File: config.mk
export PLATFORM = asap7
export DESIGN_NAME = operand_loader
export DESIGN_NICKNAME = d
export VERILOG_FILES = /design/src/rtl/operand_loader_pkg.sv /design/src/rtl/operand_loader_edge_sync.sv /design/src/rtl/operand_loader.sv
export SDC_FILE = /design/constraint.sdc
export NUM_CORES = 1
export LEC_CHECK = 0
export ABC_AREA = 1
export BUFFER_PORTS_ARGS = -buffer_cell BUFx2_ASAP7_75t_R
export CAP_MARGIN = 30
export CORE_AREA = 1 1 6.7 6.9
export CORNER = BC
export CTS_CLUSTER_DIAMETER = 25
export DETAILED_ROUTE_END_ITERATION = 10
export DIE_AREA = 0 0 7.7 7.9
export PLACE_DENSITY = 0.78
export SYNTH_ARGS = -nofsm -noshare
export SYNTH_HDL_FRONTEND = slang
export SYNTH_SLANG_ARGS = --single-unit
File: constraint.sdc
# times in ps, capacitances in fF
create_clock -name clk_i -period 350 [get_ports clk_i]
set_input_delay 17.5 -clock clk_i [delete_from_list [all_inputs] [get_ports clk_i]]
set_output_delay 17.5 -clock clk_i [all_outputs]
set_load 1 [all_outputs]
File: src/rtl/operand_loader_pkg.sv
// Shared types for the operand loader: FSM state encoding driven onto the LEDs.
package operand_loader_pkg;

  typedef enum logic [1:0] {
    S_WAIT_A = 2'b00,
    S_WAIT_B = 2'b01,
    S_VALID  = 2'b10
  } state_t;

endpackage

File: src/rtl/operand_loader_edge_sync.sv
// Two-flop synchronizer plus rising-edge detector for the asynchronous load button.
module edge_sync (
  input  logic clk_i,
  input  logic rst_n_i,
  input  logic async_i,
  output logic pulse_o
);

  logic s1_q;
  logic s2_q;
  logic prev_q;

  // Flops reset high so a button held through reset release never looks like a fresh edge.
  always_ff @(posedge clk_i or negedge rst_n_i) begin
    if (!rst_n_i) begin
      s1_q   <= 1'b1;
      s2_q   <= 1'b1;
      prev_q <= 1'b1;
    end else begin
      s1_q   <= async_i;
      s2_q   <= s1_q;
      prev_q <= s2_q;
    end
  end

  assign pulse_o = s2_q & ~prev_q;

endmodule

File: src/rtl/operand_loader.sv
// Captures operand A then B on successive button presses and offers the pair downstream.
module operand_loader
  import operand_loader_pkg::*;
#(
  parameter int N     = 4,
  parameter int CNT_W = 8
) (
  input  logic             clk_i,
  input  logic             rst_n_i,
  input  logic [N-1:0]     data_i,
  input  logic             load_i,
  input  logic             clear_i,
  input  logic             ready_i,
  output logic [N-1:0]     a_o,
  output logic [N-1:0]     b_o,
  output logic             valid_o,
  output logic [1:0]       state_o,
  output logic [CNT_W-1:0] count_o
);

  // Handshake: a transfer happens on any rising edge where valid_o and ready_i are both
  // high; valid_o is registered and holds (with a_o/b_o frozen) until that edge.

  state_t           state_q, state_d;
  logic [N-1:0]     a_q, a_d;
  logic [N-1:0]     b_q, b_d;
  logic             valid_q, valid_d;
  logic [CNT_W-1:0] count_q, count_d;
  logic             load_pulse;
  logic             fire;

  edge_sync u_edge_sync (
    .clk_i   (clk_i),
    .rst_n_i (rst_n_i),
    .async_i (load_i),
    .pulse_o (load_pulse)
  );

  assign fire = valid_q & ready_i;

  always_comb begin
    state_d = state_q;
    a_d     = a_q;
    b_d     = b_q;
    valid_d = valid_q;
    count_d = count_q;

    // A transfer coinciding with clear still counts; the clear then wipes the rest.
    if (fire) begin
      count_d = count_q + 1'b1;
    end

    if (clear_i) begin
      a_d     = '0;
      b_d     = '0;
      valid_d = 1'b0;
      state_d = S_WAIT_A;
    end else begin
      case (state_q)
        S_WAIT_A: begin
          valid_d = 1'b0;
          if (load_pulse) begin
            a_d     = data_i;
            state_d = S_WAIT_B;
          end
        end
        S_WAIT_B: begin
          if (load_pulse) begin
            b_d     = data_i;
            valid_d = 1'b1;
            state_d = S_VALID;
          end
        end
        S_VALID: begin
          // Presses here are dropped; operands stay frozen until consumed.
          if (fire) begin
            valid_d = 1'b0;
            state_d = S_WAIT_A;
          end
        end
        default: begin
          valid_d = 1'b0;
          state_d = S_WAIT_A;
        end
      endcase
    end
  end

  always_ff @(posedge clk_i or negedge rst_n_i) begin
    if (!rst_n_i) begin
      state_q <= S_WAIT_A;
      a_q     <= '0;
      b_q     <= '0;
      valid_q <= 1'b0;
      count_q <= '0;
    end else begin
      state_q <= state_d;
      a_q     <= a_d;
      b_q     <= b_d;
      valid_q <= valid_d;
      count_q <= count_d;
    end
  end

  assign a_o     = a_q;
  assign b_o     = b_q;
  assign valid_o = valid_q;
  assign state_o = state_q;
  assign count_o = count_q;

endmodule

==> results list, run 1 <==
- The flow ran to the end, and the final reports show no timing, DRC or antenna violations.
- Post-CTS timing repair inserted 0 buffers for setup.
- Classification of the worst-slack hold path: in -> async
- For this configuration, the core starts out at a cell density of 52.2%.
- Summing every instance area after synthesis gives 16.8 µm².
- The number of antenna diodes in the final layout is 0.
- Worst path max stage delay: 52 ps
- The count of cells in the finished layout, fillers not included, comes to 210.
- Setup crit end kind: flip-flop
- Headroom to the max-slew limit: 77.6%
- Buffers placed on the I/O ports in this run total 27.
- Commonest non-fill, non-tap cells in the layout: BUFx2, INVx1, DFFASRHQNx1, TIEHIx1, NOR2x1
- Worst-path cell with the longest stage delay: DFFASRHQNx1
- Mean number of vias per cell: 4.90
- After synthesis, flip-flops and latches occupy 49.7% of the total area.
* Layout-stage area growth over the synthesis result: 26.0%
- In this run the deepest clock path goes through 2 buffers.
* Synth top area cells: DFFASRHQNx1, NOR2x1, INVx1
* P per Cell Area: 10100 mW/mm²
- Wire length the detailed router placed on M2: 89 µm
- TritonRoute pass-1 iters: 2
* Transition time at the pin with the least slew margin: 71.8 ps
- Width of the chip: 7.70 µm
* Detail-routed net length per standard cell: 1.17 µm
- Overall track demand over capacity in global routing: 5.19%
- Max-slew violations: 0
- Count of clock tree sinks: 22
* HPWL after DPL: 200 µm
* Share of final-layout standard cells stronger than drive strength 1: 36.9%
- Across the VDD grid, the largest voltage drop is 0.00484 V.
* Die Y: 7.90 µm
* Most frequent CP cell: NOR2x2
- Crit Path Category: reg -> reg
* Final setup violating endpoints: 0
* Worst Setup Start Kind: flip-flop
- Detailed routing inserted a total of 1028 vias.
* Library cell occupying the most area in the post-synthesis netlist: DFFASRHQNx1
* Pin count of the biggest net entering global routing: 23
* Final hold violation count: 0
* Number of ports placed on the die boundary: 28
- The number of global-route vias before repair came to 1067.
- Wire length on M3: 112 µm
- Total Neg Setup Slack: 0 ps
* Filler cell count in the final layout: 193
* Antenna Violating Nets Remaining: 0
- After floorplanning, the core was sized to cover 32.1 µm².
* R2R depth: 6
- Total overflow reported by the global router: 0
- Worst Hold Slack: 0.684 ps
* Number of cells after detailed placement: 202
- The first global-routing pass estimated 406 µm of wire.
- Number of cell rows: 21
- The design draws 0.213 mW.
- Tcrit/Tclk final: 42.4%
- Most common library cell in the layout ignoring fill and taps: BUFx2
* Endpoint arrival time on the critical path: 174 ps
* Required time of the critical path: 375 ps
* Total of flip-flops plus latches after synthesis: 22
* Gate count of the mapped netlist: 115
- Top-area cell type share of the netlist area: 49.7%
* CTS clock-pin slew for the worst setup and hold paths: 27 ps
* Routed M4 length: 21 µm
- Maximum clock rate: 6.74 GHz
- The analysis attributes to cell leakage a power of 9.82 nW.
* Number of remaining DRC errors: 0
- The tree is rooted in a BUFx2.
- Setup repair after global routing left no endpoint under its margin.
- Largest driver fanout on the critical path: 6
- For this run, the post-layout net count is 178.
- Number of buffers created by CTS: 3
- Cell breakdown of the critical path: NOR2x2, NAND3x2, NOR2x2, NAND2x2, INVx3, NOR2x2
- Number of different library cells in the post-synthesis netlist: 20
- Synth Area per Inst: 0.146 µm²
- Total wirelength of the detailed-routed design: 245 µm
- Number of max-capacitance violations reported: 0
* TritonCTS clock tree: built
- For this block, the initial DRC count from the detailed router was 13.
* Htree depth: 1
* Worst setup skew after layout: 3.22 ps
* Final GP Congestion: 0.481
- The later pin in the worst-skew pair is clocked with a latency of 35 ps.
- Counting I/O delays and the setup requirement, the final critical path takes 148 ps.
- Yosys warning total: 1
- Die Footprint: 60.8 µm²
## Yosys cell counts (all sizes together)
| cell type | count |
|---|---|
| INV | 27 |
| XOR2 | 4 |
| NAND2 | 8 |
| AO21 | 13 |
| AOI21 | 2 |
| DFFASRHQN | 22 |
| OR5 | 1 |
| BUF | 3 |
| AND3 | 2 |
| NOR3 | 2 |
| TIEHI | 1 |
| AND2 | 7 |
| NAND3 | 1 |
| OAI21 | 2 |
| NOR2 | 20 |
## sequential cells by signal, summed over array words and instances (netlist names)
signal,count
u_edge_sync.s1_q,1
a_o,4
state_o,2
u_edge_sync.prev_q,1
count_o,8
u_edge_sync.s2_q,1
valid_o,1
b_o,4
## power by group
group	switching, mW	leakage, nW	total [mW]	internal (mW)
Combinational	0.0311	7.05	0.0616	0.0305
Sequential	0.0122	2.48	0.0982	0.0860
Clock	0.0284	0.283	0.0529	0.0246
## metal layers
layer	up-vias	track usage, %	part of all wire (%)
M6	0	0	0
M1	421	-	-
M5	0	2.74	9.0
M7	-	0	0
M4	21	2.32	8.6
M2	535	9.86	36
M3	51	10.6	46
## final cells by class
| cell class | instances | area [µm²] | share of cell area [%] |
|---|---|---|---|
| timing repair buffer | 31 | 2.26 | 10.7 |
| multi-input combinational | 62 | 6.68 | 31.6 |
| sequential | 22 | 8.34 | 39.5 |
| tie | 22 | 0.962 | 4.55 |
| tap | 42 | 1.22 | 5.80 |
| clock buffer | 4 | 0.394 | 1.86 |
| inverter | 27 | 1.27 | 6.00 |
## kinds of logic after synthesis
logic type                Yosys count  synth area share (%)
buffers and inverters              30                  10.2
xor gates and xnor gates            4                  3.83
other                               1                 0.261
DFF                                22                  49.7
and+or+nand+nor                    41                  26.1
AOI/OAI and AO/OA                  17                  9.91
## path summary, 6_finish.rpt
check	start	endpoint	slack, ps
worst min-delay path	rst_n_i	b_o[0]$_DFFE_PN0P_	0.7
max in group asynchronous	rst_n_i	u_edge_sync.s2_q$_DFF_PN1_	314
worst max register to register	valid_o$_DFFE_PN0P_	count_o[5]$_DFFE_PN0P_	202
worst min register to register	u_edge_sync.s1_q$_DFF_PN1_	u_edge_sync.s2_q$_DFF_PN1_	33
min in group clk_i	load_i	u_edge_sync.s1_q$_DFF_PN1_	2
worst max-delay path	valid_o$_DFFE_PN0P_	count_o[5]$_DFFE_PN0P_	202
## what timing repair did
item                                   in CTS  in global routing
hold buffers                                4                  0
gates resized for setup                     0                  0
endpoints found under the hold margin      21                  0
## through the flow
step	utilization, %	setup slack [ps]	cell area [µm²]
final	65.7	202	21.1
after detailed placement	63.6	204	20.4
after floorplan	-	212	17.7
after CTS	65.7	202	21.1
after global placement	63.6	205	20.4
after global routing	65.7	196	21.1
## worst max-delay path, delay by kind of cell, from the launching register on
family / cells / cell delay, ps
simple gates: 5 / 77
flops: 1 / 52
buf+inv: 1 / 7
Note: power is estimated with default switching activity, not from simulation.
==> run 2, diff against run 1 <==
==> constraint.sdc (replaced) <==
# times in ps, capacitances in fF
create_clock -name clk_i -period 150 [get_ports clk_i]
set_input_delay 7.5 -clock clk_i [delete_from_list [all_inputs] [get_ports clk_i]]
set_output_delay 7.5 -clock clk_i [all_outputs]
set_load 1 [all_outputs]
==> run 2 against run 1 <==
Clock power grew 130%. Register-to-register slack worse by 190 ps. Sequential power rose by 130%. Worst hold slack better by 0.22 ps. Critical endpoint unchanged. Critical path type unchanged. Routed wire length rose by 9.0%.
==> results list, run 2 (synthesis gave the netlist of run 1 again) <==
* Htree depth: 1
- Cell Area, Placed: 20.6 µm²
- HPWL after DPL: 209 µm
* Overall track demand over capacity in global routing: 5.79%
* Pin count of the biggest net entering global routing: 20
* Total power: 0.505 mW
- Measured in cells, the most critical reg-to-reg path has a length of 6.
- Final setup violating endpoints: 0
* Number of cell rows: 21
- By startpoint and endpoint, the worst setup path is classified as reg -> reg.
* Vias post-DR: 1098
- In this run the critical register-to-register path is captured at count_o[5]$_DFFE_PN0P_.
* Outcome: complete, no violations
- The tree is rooted in a BUFx2.
- The slowest stage of the critical path belongs to the cell DFFASRHQNx1.
- The number of global-route vias before repair was 1150.
* Startpoint of the lowest-slack hold path: clear_i
- Number of nets in the finished design: 189
* Die Footprint: 60.8 µm²
* TritonCTS clock tree: built
- The clock arrives with 2.81 ps of skew.
* Required time of the critical path: 175 ps
* Total Neg Setup Slack: 0 ps
* Antenna cell count: 0
- For the pin with the worst max-slew slack, the measured transition is 63.4 ps.
* Core Area: 32.1 µm²
* Filler cell count in the final layout: 184
- The register with the most flip-flops in the layout has 8 of them.
- The first TritonRoute pass finished after 2 iterations.
- Width of the chip: 7.70 µm
- Power spread over the standard cell area amounts to 23000 mW/mm².
* Worst Hold Path EP: valid_o$_DFFE_PN0P_
* Number of remaining DRC errors: 0
- Worst r2r src: count_o[1]$_DFFE_PN0P_
- In this run the deepest clock path goes through 2 buffers.
* Final GP Congestion: 0.472
- Maximum clock rate: 6.97 GHz
- Antenna Violating Nets Remaining: 0
* Worst path max stage delay: 52 ps
- Tcrit/Tclk final: 95.6%
- Layout-stage area growth over the synthesis result: 31.1%
- Together, buffers and inverters on the worst path number 1.
- Final hold violation count: 0
- STA puts the critical path data arrival time at 168 ps.
- The most numerous cell type found on the critical path is NOR2x2.
* Total wirelength of the detailed-routed design: 267 µm
* Number of max-capacitance violations reported: 0
- Classification of the worst-slack hold path: in -> reg
- Setup repair after global routing left no endpoint under its margin.
* Number of buffers created by CTS: 3
- Number of DRC markers after the initial detailed-route iteration: 23
- Shortest period the worst path allows: 143 ps
- In this run the tightest slew margin relative to its limit is 80.2%.
- Most common library cell in the layout ignoring fill and taps: BUFx2
- Family with the most delay on the worst path: simple AND/OR/NAND/NOR gates
- For flop-to-flop paths, the worst setup slack is 7 ps.
- Largest driver fanout on the critical path: 3
- Cell breakdown of the critical path: NOR2x2, NAND3x2, NOR2x2, NAND2x2, INVx3, NOR2x2
- Max-slew violations: 0
- Setup crit end kind: flip-flop
- Die Y: 7.90 µm
- Hold Path Cell Cnt: 3
* Number of I/O port buffers: 27
- The library cells used most frequently in the layout, excluding fill and tap cells, are BUFx2, INVx1, DFFASRHQNx1, TIEHIx1, NOR2x1.
- Mean number of vias per cell: 4.97
- Starting utilization of the core area: 52.2%
- Across all hold checks on the routed design, the worst slack comes to 0.903 ps.
- Total overflow reported by the global router: 0
- The clock drives 22 sinks.
- After routing the design area is 22.0 µm².
* Wire length of the first global-routing pass: 452 µm
- The worst-case IR drop observed on VDD is 0.0116 V.
- Pin placement for this block handled 28 I/O pins.
- Share of final-layout standard cells stronger than drive strength 1: 41.9%
- Detail-routed net length per standard cell: 1.21 µm
- For the worst-skew pair, the clock arrives at the later sink with an insertion delay of 35 ps.
* Static power due to leakage: 10.4 nW
* Worst Setup Start Kind: flip-flop
- CTS clock-pin slew for the worst setup and hold paths: 27 ps
-- run 2: cell count changes in the layout (fill, tap and decap cells not counted), sizes merged --
cell,before,now
BUF,35,46
-- run 2: layer usage --
metal | wire length (µm) | GRT usage (%) | vias up
M3 | 136 | 12.8 | 58
M4 | 26 | 1.98 | 20
M7 | 0 | 0 | -
M2 | 88 | 10.8 | 577
M1 | - | - | 443
M6 | 0 | 0 | 0
M5 | 16 | 2.53 | 0
-- run 2: worst max-delay path by stage --
| stage | start | endpoint | slack (ps) | cells after the start |
|---|---|---|---|---|
| after floorplan | valid_o$_DFFE_PN0P_ | count_o[5]$_DFFE_PN0P_ | 12 | 6 |
| after global placement | state_o[0]$_DFFE_PN0P_ | a_o[3]$_DFFE_PN0P_ | 8 | 4 |
| after detailed placement | state_o[0]$_DFFE_PN0P_ | a_o[2]$_DFFE_PN0P_ | 4 | 4 |
| after CTS | state_o[0]$_DFFE_PN0P_ | a_o[3]$_DFFE_PN0P_ | 0.5 | 4 |
| after global routing | count_o[1]$_DFFE_PN0P_ | count_o[5]$_DFFE_PN0P_ | 1 | 6 |
| final | count_o[1]$_DFFE_PN0P_ | count_o[5]$_DFFE_PN0P_ | 7 | 6 |
-- run 2: what timing repair did --
action | CTS | global route
setup buffers | 0 | 0
endpoints found under the hold margin | 32 | 0
hold buffers | 13 | 0
setup endpoints to repair | 0 | 8
gates resized for setup | 0 | 2
-- run 2: cell type report --
type | count | area (µm²) | share of cell area (%)
tie | 22 | 0.962 | 4.38
timing repair buffer | 42 | 3.09 | 14.1
tap | 42 | 1.22 | 5.57
clock buffer | 4 | 0.394 | 1.79
inverter | 27 | 1.27 | 5.77
multi-input combinational | 62 | 6.71 | 30.5
sequential | 22 | 8.34 | 37.9
-- run 2: power by group --
| group | switching (mW) | internal, mW | total [mW] |
|---|---|---|---|
| clock | 0.0670 | 0.0573 | 0.124 |
| sequential | 0.0251 | 0.201 | 0.226 |
| combinational | 0.0776 | 0.0772 | 0.155 |
-- run 2: metrics by stage --
| stage | instances | worst slack [ps] | util, % |
|---|---|---|---|
| 2_1_floorplan | 136 | 11.6 | - |
| 3_3_place_gp | 204 | 8.42 | 64.1 |
| 3_5_place_dp | 204 | 4.20 | 64.1 |
| 4_1_cts | 221 | 0.512 | 68.3 |
| 5_1_grt | 221 | 1.18 | 68.4 |
| 6_report | 221 | 6.63 | 68.4 |
-- run 2: tightest hold or removal path, cell delays in order --
cell and delay (ps):
BUFx2 15, OR5x1 21, NAND2x1 7
==> run 3, diff against run 2 <==
==> constraint.sdc (replaced) <==
# times in ps, capacitances in fF
create_clock -name clk_i -period 150 [get_ports clk_i]
set_input_delay 0 -clock clk_i [delete_from_list [all_inputs] [get_ports clk_i]]
set_output_delay 0 -clock clk_i [all_outputs]
set_load 1 [all_outputs]
==> run 3 against run 2 <==
Non-clock buffer count grew 7. Maximum frequency is essentially flat. Die area is the same. Via count grew 1.5%. Worst setup slack is essentially flat. Sequential share of layout area shrank 0.88 points. Critical path type unchanged. Largest cell class unchanged.
==> results list, run 3 (synthesis gave the netlist of run 1 again) <==
- STA classifies the critical path startpoint as a flip-flop.
- Once routing completed, OpenROAD measured the worst setup slack at 6.64 ps.
* CTS clock-pin slew for the worst setup and hold paths: 26 ps
* Routed M4 length: 26 µm
* IR Drop Worst-Case VDD: 0.0119 V
- In the layout the commonest cells are BUFx2, INVx1, DFFASRHQNx1, TIEHIx1, NOR2x1.
- Measured against its own limit, the worst slew margin works out to 76.9%.
* Number of ports placed on the die boundary: 28
* Number of nets in the finished design: 196
- Largest driver fanout on the critical path: 3
* Worst path max stage delay: 52 ps
- Final setup violating endpoints: 0
- Layout-stage area growth over the synthesis result: 34.3%
- Endpoint arrival time on the critical path: 168 ps
* Number of cells after detailed placement: 204
- Final hold violation count: 0
- Vias in the first global route: 1185
- Transition time at the pin with the least slew margin: 74.0 ps
- Wire length of the first global-routing pass: 466 µm
- The completed layout was analyzed and its total power is 0.510 mW.
* P per Cell Area: 22600 mW/mm²
* Worst setup skew after layout: 2.58 ps
- TritonRoute pass-1 iters: 2
* Max-slew violations: 0
- Timing analysis after detailed placement gives a worst setup slack of 4.20 ps.
- Number of remaining DRC errors: 0
- Post-Layout Cell Count: 228
- The HPWL after detailed placement is 209 µm.
- Number of buffers created by CTS: 3
* Required time of the critical path: 175 ps
- Across the run, the number of max-cap violations was 0.
* Detail-routed net length per standard cell: 1.21 µm
- CTS built an H-tree with a depth of 1.
- Wire length the detailed router placed on M2: 88 µm
- For this block, the initial DRC count from the detailed router was 16.
* Most frequent CP cell: NOR2x2
* Antenna cell count: 0
- Starting utilization of the core area: 52.2%
* Total overflow reported by the global router: 0
* Total Neg Setup Slack: 0 ps
- Core Area: 32.1 µm²
* Maximum clock rate: 6.98 GHz
* Shortest period the worst path allows: 143 ps
* Max FFs per register: 8
* Static power due to leakage: 10.9 nW
* Final GP Congestion: 0.472
* Outcome: complete, no violations
- Worst-path cell with the longest stage delay: DFFASRHQNx1
- After detailed routing, the total wire length is 275 µm.
- Pin count of the biggest net entering global routing: 23
- TritonCTS built the clock tree.
- Classification of the worst-slack hold path: in -> reg
- Global routing used 5.97% of the available tracks across all layers.
* Setup crit end kind: flip-flop
- Width of the chip: 7.70 µm
- Cells with a size suffix above 1 make up 43.5% of the layout.
- The cell sitting at the root of the clock tree is a BUFx2.
* Crit Path Category: reg -> reg
* Die Footprint: 60.8 µm²
- The later pin in the worst-skew pair is clocked with a latency of 35 ps.
* Setup repair after global routing missed its margin: false
- Count of clock tree sinks: 22
* Tcrit/Tclk final: 95.6%
* Max Buffers Root-to-Sink: 2
- In this run the core area contains 21 standard-cell rows.
- In this run the tool buffered the top-level ports with 27 buffer cells.
- Once detail routing completed, the nets flagged for antenna violations numbered 0.
- Most common library cell in the layout ignoring fill and taps: BUFx2
- Dividing the detail-routed via count by the number of cells gives 4.89.
* Vias post-DR: 1115
- Cell breakdown of the critical path: NOR2x2, NAND3x2, NOR2x2, NAND2x2, INVx3, NOR2x2
- The routed design uses 142 µm of M3 wire.
- Filler cell count in the final layout: 184
* Die Y: 7.90 µm
[run 3: cell count changes in the layout (fill, tap and decap cells not counted)]
cell / change
AO21x1: +1
BUFx2: +5
BUFx3: +2
AO21x2: -1
[run 3: repair_timing]
action                                  4_1_cts  5_1_grt
resized for setup                             0        1
endpoints found under the hold margin        36        0
hold buffers                                 18        0
endpoints found under the setup margin        0        8
setup buffers                                 0        2
[run 3: final cells by class]
class / count / area (µm²) / area share (%)
Sequential cell: 22 / 8.34 / 37.0
Multi-Input combinational cell: 62 / 6.69 / 29.7
Timing Repair Buffer: 49 / 3.63 / 16.1
Inverter: 27 / 1.27 / 5.63
Tap cell: 42 / 1.22 / 5.44
Tie cell: 22 / 0.962 / 4.27
Clock buffer: 4 / 0.394 / 1.75
[run 3: per-stage QoR]
step / hold slack (ps) / util, % / instance area (µm²)
after detailed placement: 1.11 / 64.1 / 20.6
after global routing: 4.44 / 70.0 / 22.5
final: 4.60 / 70.0 / 22.5
after global placement: 1.12 / 64.1 / 20.6
after floorplan: -25.8 / - / 17.7
after CTS: 3.87 / 69.4 / 22.3
[run 3: path summary, 6_finish.rpt]
check,from,end,slack [ps],cells past startpoint
max,count_o[1]$_DFFE_PN0P_,count_o[5]$_DFFE_PN0P_,7,6
max reg2reg,count_o[1]$_DFFE_PN0P_,count_o[5]$_DFFE_PN0P_,7,6
min in group asynchronous,rst_n_i,b_o[3]$_DFFE_PN0P_,5,4
min,clear_i,state_o[1]$_DFFE_PN0P_,5,4
max in group asynchronous,rst_n_i,u_edge_sync.s2_q$_DFF_PN1_,108,4
min reg2reg,u_edge_sync.s1_q$_DFF_PN1_,u_edge_sync.s2_q$_DFF_PN1_,32,1
[run 3: report_power, final]
part           switching, mW  total [mW]  internal [mW]
combinational         0.0796       0.161         0.0810
clock                 0.0667       0.124         0.0572
sequential            0.0246       0.225          0.201
[run 3: worst max-delay path, delay by kind of cell (launching register included)]
kind,cells,cell delay (ps)
flip-flops,1,52
buffers and inverters,1,7
AND/OR/NAND/NOR,5,73
[run 3: per-layer routing]
layer	vias to the layer above	track usage (%)	share of wire (%)
M1	457	-	-
M2	580	10.4	32
M3	57	13.9	52
M4	21	2.05	9.5
M5	0	2.67	6.5
M6	0	0	0
M7	-	0	0
